## src/rtl/xif_pkg.sv

```systemverilog
// Minimal XIF type package: the issue response returned by the coprocessor.
package xif_pkg;

  typedef struct packed {
    logic       accept;     // coprocessor takes ownership of the instruction
    logic       writeback;  // instruction will write back to the host register file
    logic       dualwrite;
    logic [2:0] dualread;
    logic       loadstore;
    logic       ecswrite;
    logic       exc;
  } x_issue_resp_t;

endpackage

```

## src/rtl/quadrilatero_xif_issue_initiator.sv

```systemverilog
// Core-side XIF issue/commit initiator: buffers offload candidates, issues them
// one at a time, and follows every issue handshake with a one-cycle commit.
module quadrilatero_xif_issue_initiator #(
  parameter int unsigned DEPTH    = 2,
  parameter int unsigned ID_WIDTH = 4
) (
  input  logic                      clk_i,
  input  logic                      rst_ni,
  input  logic                      instr_valid_i,
  output logic                      instr_ready_o,
  input  logic [31:0]               instr_i,
  input  logic [31:0]               rs1_i,
  input  logic [31:0]               rs2_i,
  input  logic                      flush_i,
  output logic                      x_issue_valid_o,
  input  logic                      x_issue_ready_i,
  output logic [31:0]               x_issue_instr_o,
  output logic [ID_WIDTH-1:0]       x_issue_id_o,
  output logic [1:0][31:0]          x_issue_rs_o,
  output logic [1:0]                x_issue_rs_valid_o,
  input  xif_pkg::x_issue_resp_t    x_issue_resp_i,
  output logic                      x_commit_valid_o,
  output logic [ID_WIDTH-1:0]       x_commit_id_o,
  output logic                      x_commit_kill_o,
  output logic                      accepted_o,
  output logic                      rejected_o,
  output logic                      writeback_o
);

  localparam int unsigned PTR_W = $clog2(DEPTH);
  localparam int unsigned CNT_W = PTR_W + 1;

  typedef enum logic [1:0] {IDLE, ISSUE, COMMIT} state_e;

  state_e              state_q, state_d;
  logic [31:0]         instr_mem [DEPTH];
  logic [31:0]         rs1_mem   [DEPTH];
  logic [31:0]         rs2_mem   [DEPTH];
  logic [PTR_W-1:0]    wptr_q, wptr_d, rptr_q, rptr_d;
  logic [CNT_W-1:0]    count_q, count_d;
  logic [ID_WIDTH-1:0] id_q, id_d, commit_id_q, commit_id_d;
  logic                accept_q, accept_d;
  logic                kill_pending_q, kill_pending_d;
  logic                writeback_q, writeback_d;

  logic full, empty, push, issuing, handshake;

  assign full          = (count_q == CNT_W'(DEPTH));
  assign empty         = (count_q == '0);
  assign instr_ready_o = !full && !flush_i;
  assign push          = instr_valid_i && instr_ready_o;
  assign issuing       = (state_q == ISSUE);
  assign handshake     = issuing && x_issue_ready_i;

  // FIFO storage: written on push, head read combinationally for the issue payload
  always_ff @(posedge clk_i) begin
    if (push) begin
      instr_mem[wptr_q] <= instr_i;
      rs1_mem[wptr_q]   <= rs1_i;
      rs2_mem[wptr_q]   <= rs2_i;
    end
  end

  // FIFO pointer/occupancy update; a flush keeps only the entry currently on the bus
  always_comb begin
    wptr_d  = wptr_q;
    rptr_d  = rptr_q;
    count_d = count_q;
    if (handshake) rptr_d = rptr_q + PTR_W'(1);
    if (flush_i) begin
      if (issuing && !handshake) begin
        // The presented entry must stay stable until its handshake, so it survives.
        wptr_d  = rptr_q + PTR_W'(1);
        count_d = CNT_W'(1);
      end else begin
        wptr_d  = rptr_d;
        count_d = '0;
      end
    end else begin
      if (push) wptr_d = wptr_q + PTR_W'(1);
      if (push && !handshake)      count_d = count_q + CNT_W'(1);
      else if (!push && handshake) count_d = count_q - CNT_W'(1);
    end
  end

  // FSM next state; a flushed FIFO never starts a new issue
  always_comb begin
    state_d = state_q;
    unique case (state_q)
      IDLE:    if (!empty && !flush_i) state_d = ISSUE;
      ISSUE:   if (handshake) state_d = COMMIT;
      COMMIT:  state_d = (!empty && !flush_i) ? ISSUE : IDLE;
      default: state_d = IDLE;
    endcase
  end

  // Handshake capture: ID, accept and writeback of the issued instruction
  always_comb begin
    id_d           = id_q;
    commit_id_d    = commit_id_q;
    accept_d       = accept_q;
    writeback_d    = writeback_q;
    kill_pending_d = kill_pending_q;
    if (handshake) begin
      commit_id_d = id_q;
      accept_d    = x_issue_resp_i.accept;
      id_d        = id_q + ID_WIDTH'(1);
      if (x_issue_resp_i.accept) writeback_d = x_issue_resp_i.writeback;
    end
    // COMMIT always lasts one cycle, so leaving it is the same as being in it.
    if (state_q == COMMIT)             kill_pending_d = 1'b0;
    else if (flush_i && issuing)       kill_pending_d = 1'b1;
  end

  // State and control registers
  always_ff @(posedge clk_i or negedge rst_ni) begin
    if (!rst_ni) begin
      state_q        <= IDLE;
      wptr_q         <= '0;
      rptr_q         <= '0;
      count_q        <= '0;
      id_q           <= '0;
      commit_id_q    <= '0;
      accept_q       <= 1'b0;
      kill_pending_q <= 1'b0;
      writeback_q    <= 1'b0;
    end else begin
      state_q        <= state_d;
      wptr_q         <= wptr_d;
      rptr_q         <= rptr_d;
      count_q        <= count_d;
      id_q           <= id_d;
      commit_id_q    <= commit_id_d;
      accept_q       <= accept_d;
      kill_pending_q <= kill_pending_d;
      writeback_q    <= writeback_d;
    end
  end

  // Output decode; payloads are zeroed whenever their strobe is low
  always_comb begin
    x_issue_valid_o    = issuing;
    x_issue_rs_valid_o = {2{issuing}};
    x_issue_instr_o    = '0;
    x_issue_id_o       = '0;
    x_issue_rs_o       = '0;
    if (issuing) begin
      x_issue_instr_o = instr_mem[rptr_q];
      x_issue_id_o    = id_q;
      x_issue_rs_o[0] = rs1_mem[rptr_q];
      x_issue_rs_o[1] = rs2_mem[rptr_q];
    end
    x_commit_valid_o = (state_q == COMMIT);
    x_commit_id_o    = x_commit_valid_o ? commit_id_q : '0;
    // A flush landing in the commit cycle also kills the instruction committing now.
    x_commit_kill_o  = x_commit_valid_o && (!accept_q || kill_pending_q || flush_i);
    accepted_o       = handshake && x_issue_resp_i.accept;
    rejected_o       = handshake && !x_issue_resp_i.accept;
    writeback_o      = writeback_q;
  end

endmodule

```

## config.mk

```make
export PLATFORM = ihp-sg13g2
export DESIGN_NAME = quadrilatero_xif_issue_initiator
export DESIGN_NICKNAME = d
export VERILOG_FILES = /design/src/rtl/xif_pkg.sv /design/src/rtl/quadrilatero_xif_issue_initiator.sv
export SDC_FILE = /design/constraint.sdc
export NUM_CORES = 1
export LEC_CHECK = 0
export BUFFER_PORTS_ARGS = -buffer_cell sg13g2_buf_2
export CAP_MARGIN = 20
export CORE_UTILIZATION = 55
export CTS_CLUSTER_DIAMETER = 40
export DETAILED_ROUTE_END_ITERATION = 12
export PLACE_DENSITY = 0.82
export REMOVE_ABC_BUFFERS = 1
export SLEW_MARGIN = 40
export SYNTH_ARGS = -nofsm -noshare
export SYNTH_HDL_FRONTEND = slang
export SYNTH_SLANG_ARGS = --single-unit
export TNS_END_PERCENT = 50
```

## constraint.sdc

```tcl
create_clock -name clk_i -period 1.6 [get_ports clk_i]
set_clock_uncertainty 0.2 [all_clocks]
set_input_delay 0.24 -clock clk_i [delete_from_list [all_inputs] [get_ports clk_i]]
set_output_delay 0.24 -clock clk_i [all_outputs]
set_load 0.03 [all_outputs]
```

==> metrics, run 1 <==
Layout Utilization 82.8%; CP max-delay cell dfrbpq_2; row cnt 47; Buffers on Ports 215; hold crit path type in -> reg; Peak Freq between 600 and 700 MHz; WS Path Type reg -> out; antenna-violating nets left 0; relative slew slack between 80% and 90%; cell count after synthesis about 810; n_taps 0; Critical Path Start Type flip-flop; unrepaired setup endpoints after global routing true; Critical Path AT 1.14 ns; gpl congestion around 0.59; Initial DRC Count 532; Finished Cell Area 26300 sq um; Crit Path Max Fanout 8; pwr/cell area ~1000 nW/um^2; Die Area 46000 sq um; max-fanout violation count 0; WL Metal4 2.78 mm; Final Hold Viols 0; share of post-route cells with drive strength above 1 29.0%; most frequent CP cell buf_8; Post-Place Cell Area ~21000 sq um; vias in the first global route 8271; num ports 223; global-route usage over all layers 11.7%; initial antenna violation count 0; Final setup viols 0; YS warnings 1; Yosys cell types 27; drt drc 0; hold_sp instr_valid_i; syn_area_per_cell 21.8 sq um; worst-margin pin slew ~0.29 ns; Post-Route WL 46.2 mm; pin count of the biggest net entering global routing 9; die width between 200 and 250 microns; worst-skew pair later-pin latency 0.30 ns; GR Overflow Total 0; via count 8408; clock sink count 209; crit-path cells nand2b_2 > buf_8 > buf_8 > buf_8 > a21oi_1 > buf_2; CP endpoint kind primary output; Metal3 wire length 17.5 mm; clk slew on worst S/H paths around 0.02 ns; Leakage 660 nW; CTS H-tree depth 3; Syn-to-layout area delta 48.5%; Vert. Die Dim 214 microns; Post-layout nets 1531; first-pass GRT wire length just over 60 mm; starting density of the core between 50% and 60%; sequential area share after synthesis 57.8%; VDD IR-drop max 0.0102 V; post-DP HPWL 26.1 mm; top sig layer Metal5; wl on Metal2 25.9 mm; WL/cell roughly 32 microns; flops & latches, synth around 210; CTS tree done; status complete, no violations; Root Buffer Master buf_8; antenna diode count 0; drt pass-1 iters 5; Pwr Total 25.9 mW; CP required 1.16 ns; Tcrit/Tclk final 98.8%; cts bufs inserted 46; clock buffer depth 3; Synth Cell Area 17700 sq um; minimum clock period 1.58 ns; Slew Limit Fails 0; Setup crit start state_q[1]; Critical R2R Launch state_q[1]; Avg Vias per Cell 5.80; max incr delay on CP 0.18 ns; setup_tns 0 ns; Core ar. approximately 32000 sq um; Max-cap violations 0
power by group:
group | switching, mW | total (mW) | internal, mW
Clock | 1.93 | 6.25 | 4.32
Combinational | 3.80 | 7.88 | 4.08
Sequential | 1.13 | 11.8 | 10.6
Total | 6.87 | 25.9 | 19.0
synthesized netlist by cell type:
cell	number	area share (%)
a21o_1	1	0.072
a21oi_1	99	5.1
and2_1	10	0.51
and2_2	1	0.061
and3_2	1	0.072
buf_1	31	1.3
buf_16	8	2.0
buf_2	6	0.31
buf_4	6	0.49
buf_8	8	1.1
dfrbpq_1	209	58
inv_1	5	0.15
inv_2	1	0.041
mux2_1	197	20
nand2_1	101	4.1
nand2b_1	98	5.0
nand3_1	3	0.15
nand3b_1	1	0.072
nand4_1	1	0.061
nor2_1	5	0.20
nor2b_1	2	0.10
nor3_1	1	0.051
o21ai_1	5	0.26
or2_1	1	0.051
tiehi	1	0.041
xnor2_1	8	0.66
xor2_1	1	0.082
routing by layer:
| layer | track usage, % | vias to the layer above |
|---|---|---|
| Metal5 | 0 | - |
| Metal4 | 0.240 | 4 |
| Metal3 | 16.3 | 379 |
| Metal2 | 32.0 | 4028 |
| Metal1 | - | 3997 |
critical path: cells and delay by family, from the launching register on:
| kind | cells | cell delay, ns |
|---|---|---|
| AO/OA/AOI/OAI | 1 | 0.09 |
| buffers and inverters | 4 | 0.42 |
| flip-flops | 1 | 0.18 |
| AND/OR/NAND/NOR | 1 | 0.13 |
final cells by class:
type / instances / area (sq um)
Tie cell: 192 / 1390
Sequential cell: 209 / 10200
Clock inverter: 22 / 151
Multi-Input combinational cell: 536 / 6810
Clock buffer: 54 / 2140
Fill cell: 906 / 5490
Inverter: 6 / 38.1
Timing Repair Buffer: 430 / 5540
logic make-up after synthesis:
logic type | after synthesis | synth area share (%)
simple gates | 225 | 10.5
flops | 209 | 57.8
mux | 197 | 20.2
compound gates | 105 | 5.40
buf+inv | 65 | 5.38
xor+xnor | 9 | 0.737
other cells | 1 | 0.0410
worst paths after layout:
path	endpoint	slack, ns	depth (start not counted)
max	x_issue_rs_o[60]	0.02	6
min	count_q[1]	0.07	4
max reg2reg	wptr_q	0.08	8
min reg2reg	instr_mem[1][5]	0.11	1
max in group asynchronous	rptr_q	0.56	3
min in group asynchronous	writeback_o	0.31	2
what timing repair did:
| action | CTS | global route |
|---|---|---|
| setup buffers | 3 | 6 |
| pin swaps | 1 | 13 |
| setup endpoints to repair | 98 | 105 |
| gates resized for setup | 87 | 128 |
| hold endpoints to repair | 200 | 0 |
| hold buffers | 104 | 0 |
metrics by stage:
step                      hold slack, ns  setup WS, ns  cells
after global routing              0.0747       -0.0505   1449
final                             0.0718        0.0196   1449
after global placement            0.0794        0.0760   1260
after floorplan                   0.0690         -2.60    943
after CTS                         0.0369       -0.0146   1443
after detailed placement          0.0901        0.0376   1260
registers in the layout, indices dropped and copies added, names as in the netlist:
signal and flops:
rptr_q 1, id_q 4, wptr_q 1, rs1_mem 64, commit_id_q 4, accept_q 1, rs2_mem 64, count_q 2
instr_mem 64, state_q 2, writeback_o 1, kill_pending_q 1
cells in the final DEF, fill, tap and decap left out, types with 2 or more instances in the layout:
cell           count
dfrbpq_1         206
buf_2            206
mux2_1           197
tiehi            192
dlygate4sd3_1    104
nand2_1           97
nand2b_1          96
buf_8             69
a21oi_1           52
a21oi_2           47
buf_16            40
buf_1             37
buf_4             28
inv_2             14
inv_1             12
and2_1             9
xnor2_1            8
o21ai_1            5
nand2_2            4
nor2_1             4
nand3_1            3
dfrbpq_2           3
nand2b_2           2
and2_2             2
inv_4              2
(Power assumes the default switching activity.)
==> run 2, diff against run 1 <==
Settings changed: ABC_AREA set to 1, PLACE_DENSITY 0.82 to 0.81.
==> metrics, run 2 <==
clock buffer depth 3; most frequent cells after synthesis o21ai_1 (298), dfrbpq_1 (209), inv_1 (206); hold_sp x_issue_ready_i; max-fanout violation count 0; CTS tree done; via count 10.5k; CTS H-tree depth 3; top post-synthesis cells by area dfrbpq_1 (55%), o21ai_1 (14%), nand2_1 (7.1%); buffer and inverter count on the worst path 6; worst reg2reg endpoint rs2_mem[1][11]; Synth Cell Area approximately 19000 sq um; worst-skew pair later-pin latency 0.30 ns; num ports 223; CP max-delay cell dfrbpq_1; Root Buffer Master buf_8; worst-margin pin slew 0.248 ns; drt pass-1 iters 4; Pwr Total 27.1 mW; sequential area share after synthesis 54.8%; pin count of the biggest net entering global routing 9; commonest non-fill, non-tap cell in the layout o21ai_1; status complete, but fails checks; Hold Crit Depth 5; cts bufs inserted 49; Slew Limit Fails 0; Final Hold Viols 0; hold crit path type in -> reg; starting density of the core 56.0%; share of post-route cells with drive strength above 1 roughly a quarter; Core ar. 33400 sq um; Critical Path AT 1.27 ns; clock sink count 209; vias in the first global route slightly below 10k; Top FF cell, synth dfrbpq_1; Logic pwr share 32.5%; Vert. Die Dim 219 microns; relative slew slack between 90 and 100%; Clk pwr share 24.0%; top-area cell type share of the netlist area 54.8%; Peak Freq ~590 MHz; most frequent CP cell buf_16; setup_tns -1.74 ns; Post-Route WL 49.4 mm; cell count after synthesis between 1k and 1.5k; CP required roughly 1.2 ns; worst reg-to-reg path cell count 9; most frequent cell after synthesis o21ai_1; flops & latches, synth 209; final setup margin -0.106 ns; Syn-to-layout area delta 45.7%; row cnt 48; Die Area 48100 sq um; Post-Place Setup Slack 0.109 ns; global-route usage over all layers 11.8%; max incr delay on CP 0.17 ns; crit-path cells inv_2 > nand2_2 > inv_4 > buf_16 > buf_16 > buf_16 > o21ai_1 > a21oi_1 > buf_2; YS warnings 1; dominant cell type by area after synthesis dfrbpq_1; Max-cap violations 0; WL/cell 27.4 microns; Yosys cell types 23; failing checks setup timing; final hold slack 0.0414 ns; Tcrit/Tclk final 107%; Reg power frac 43.4%; Setup crit start state_q[1]; post-DP HPWL between 20 and 30 mm; Avg Vias per Cell 5.80; die width between 200 and 250 microns; n_taps 0; antenna diode count 0; Critical R2R Launch count_q[0]; unrepaired setup endpoints after global routing true; first-pass GRT wire length 67.2 mm; GR Overflow Total 0; Crit Path Max Fanout 7; Leakage approximately 700 nW; pwr/cell area 997 nW/um^2; Largest regs instr_mem (64), rs1_mem (64), rs2_mem (64); Buffers on Ports roughly 220; delay-heaviest family, CP buffers and inverters; placed insts 1610; reg-to-reg setup timing slack between 0.1 and 0.15 ns; VDD IR-drop max 0.0214 V; minimum clock period 1.71 ns; Finished Layout Cells approximately 1.8k; Hold EP count_q[0]; most frequent cells in the layout o21ai_1 (298), buf_2 (222), inv_1 (214); clk slew on worst S/H paths approximately 0.020 ns; syn_area_per_cell about 16 sq um; Int Pwr roughly 19 mW; initial antenna violation count 0; CP endpoint kind primary output; Final setup viols a little over 60; gpl congestion 0.549; switching power 8.02 mW; Post-layout nets 1889; Initial DRC Count between 700 and 800; Critical Path Start Type flip-flop; WS Path Type reg -> out; drt drc 0; Sw Share 29.6%; antenna-violating nets left 0
run 2: how the worst max path moves through the flow:
stage | to | slack (ns) | depth (start not counted)
after floorplan | instr_mem[0][0] | -2.11 | 6
after global placement | rs1_mem[1][5] | 0.14 | 9
after detailed placement | rs2_mem[0][4] | 0.11 | 9
after CTS | x_issue_rs_o[36] | -0.05 | 9
after global routing | x_issue_rs_o[3] | -0.20 | 8
final | x_issue_rs_o[42] | -0.11 | 9
run 2: layer usage:
metal / routed length [microns] / track usage (%) / vias up
Metal3: 18000 / 16.1 / 681
Metal2: 26600 / 32.4 / 4870
Metal5: 9 / 0 / -
Metal4: 4750 / 0.641 / 2
Metal1: - / - / 4920
run 2: kinds of logic (layout without fill, tap and decap cells):
logic type      Yosys count  count (layout)  synth area share (%)
mux                       1               1                0.0971
xor+xnor                  6               6                 0.466
other cells               1             192                0.0389
compound gates          399             399                  19.4
flops                   209             209                  54.8
simple gates            231             231                  9.57
buf+inv                 287             768                  15.6
run 2: final cells by class:
type                       instances  area [sq um]
fill                            1056          6150
multi-input combinational        637          5670
inverter                         208          1160
timing repair buffer             482          6350
clock inverter                    20           131
sequential                       209         10200
tie                              192          1390
clock buffer                      58          2260
run 2: worst register-to-register path, delay by kind of cell, from the launching register on:
| family | cells | stage delay (ns) |
|---|---|---|
| DFF | 1 | 0.24 |
| buffers and inverters | 5 | 0.50 |
| and+or+nand+nor | 3 | 0.23 |
| AOI/OAI and AO/OA | 1 | 0.15 |
run 2: repair_timing:
item / in CTS / in global routing
resized for setup: 89 / 90
cloned: 0 / 0
endpoints found under the hold margin: 200 / 0
hold buffers: 102 / 0
pin swaps: 1 / 9
setup buffers: 5 / 11
setup endpoints to repair: 100 / 200
run 2: metrics by stage:
stage               area, sq um  util (%)
finish                    27200      81.6
global route              27200      81.6
CTS                       26500      79.4
detailed placement        21700      65.0
global placement          21700      65.0
floorplan                 18300         -
run 2: power groups by stage:
stage                     Combinational, mW  Clock, mW  Sequential, mW
after floorplan                        4.03          0            11.4
after global placement                 6.26          0            11.6
after detailed placement               6.44          0            11.7
after CTS                              7.54       6.46            11.6
after global routing                   9.47       6.74            11.9
final                                  8.83       6.52            11.8
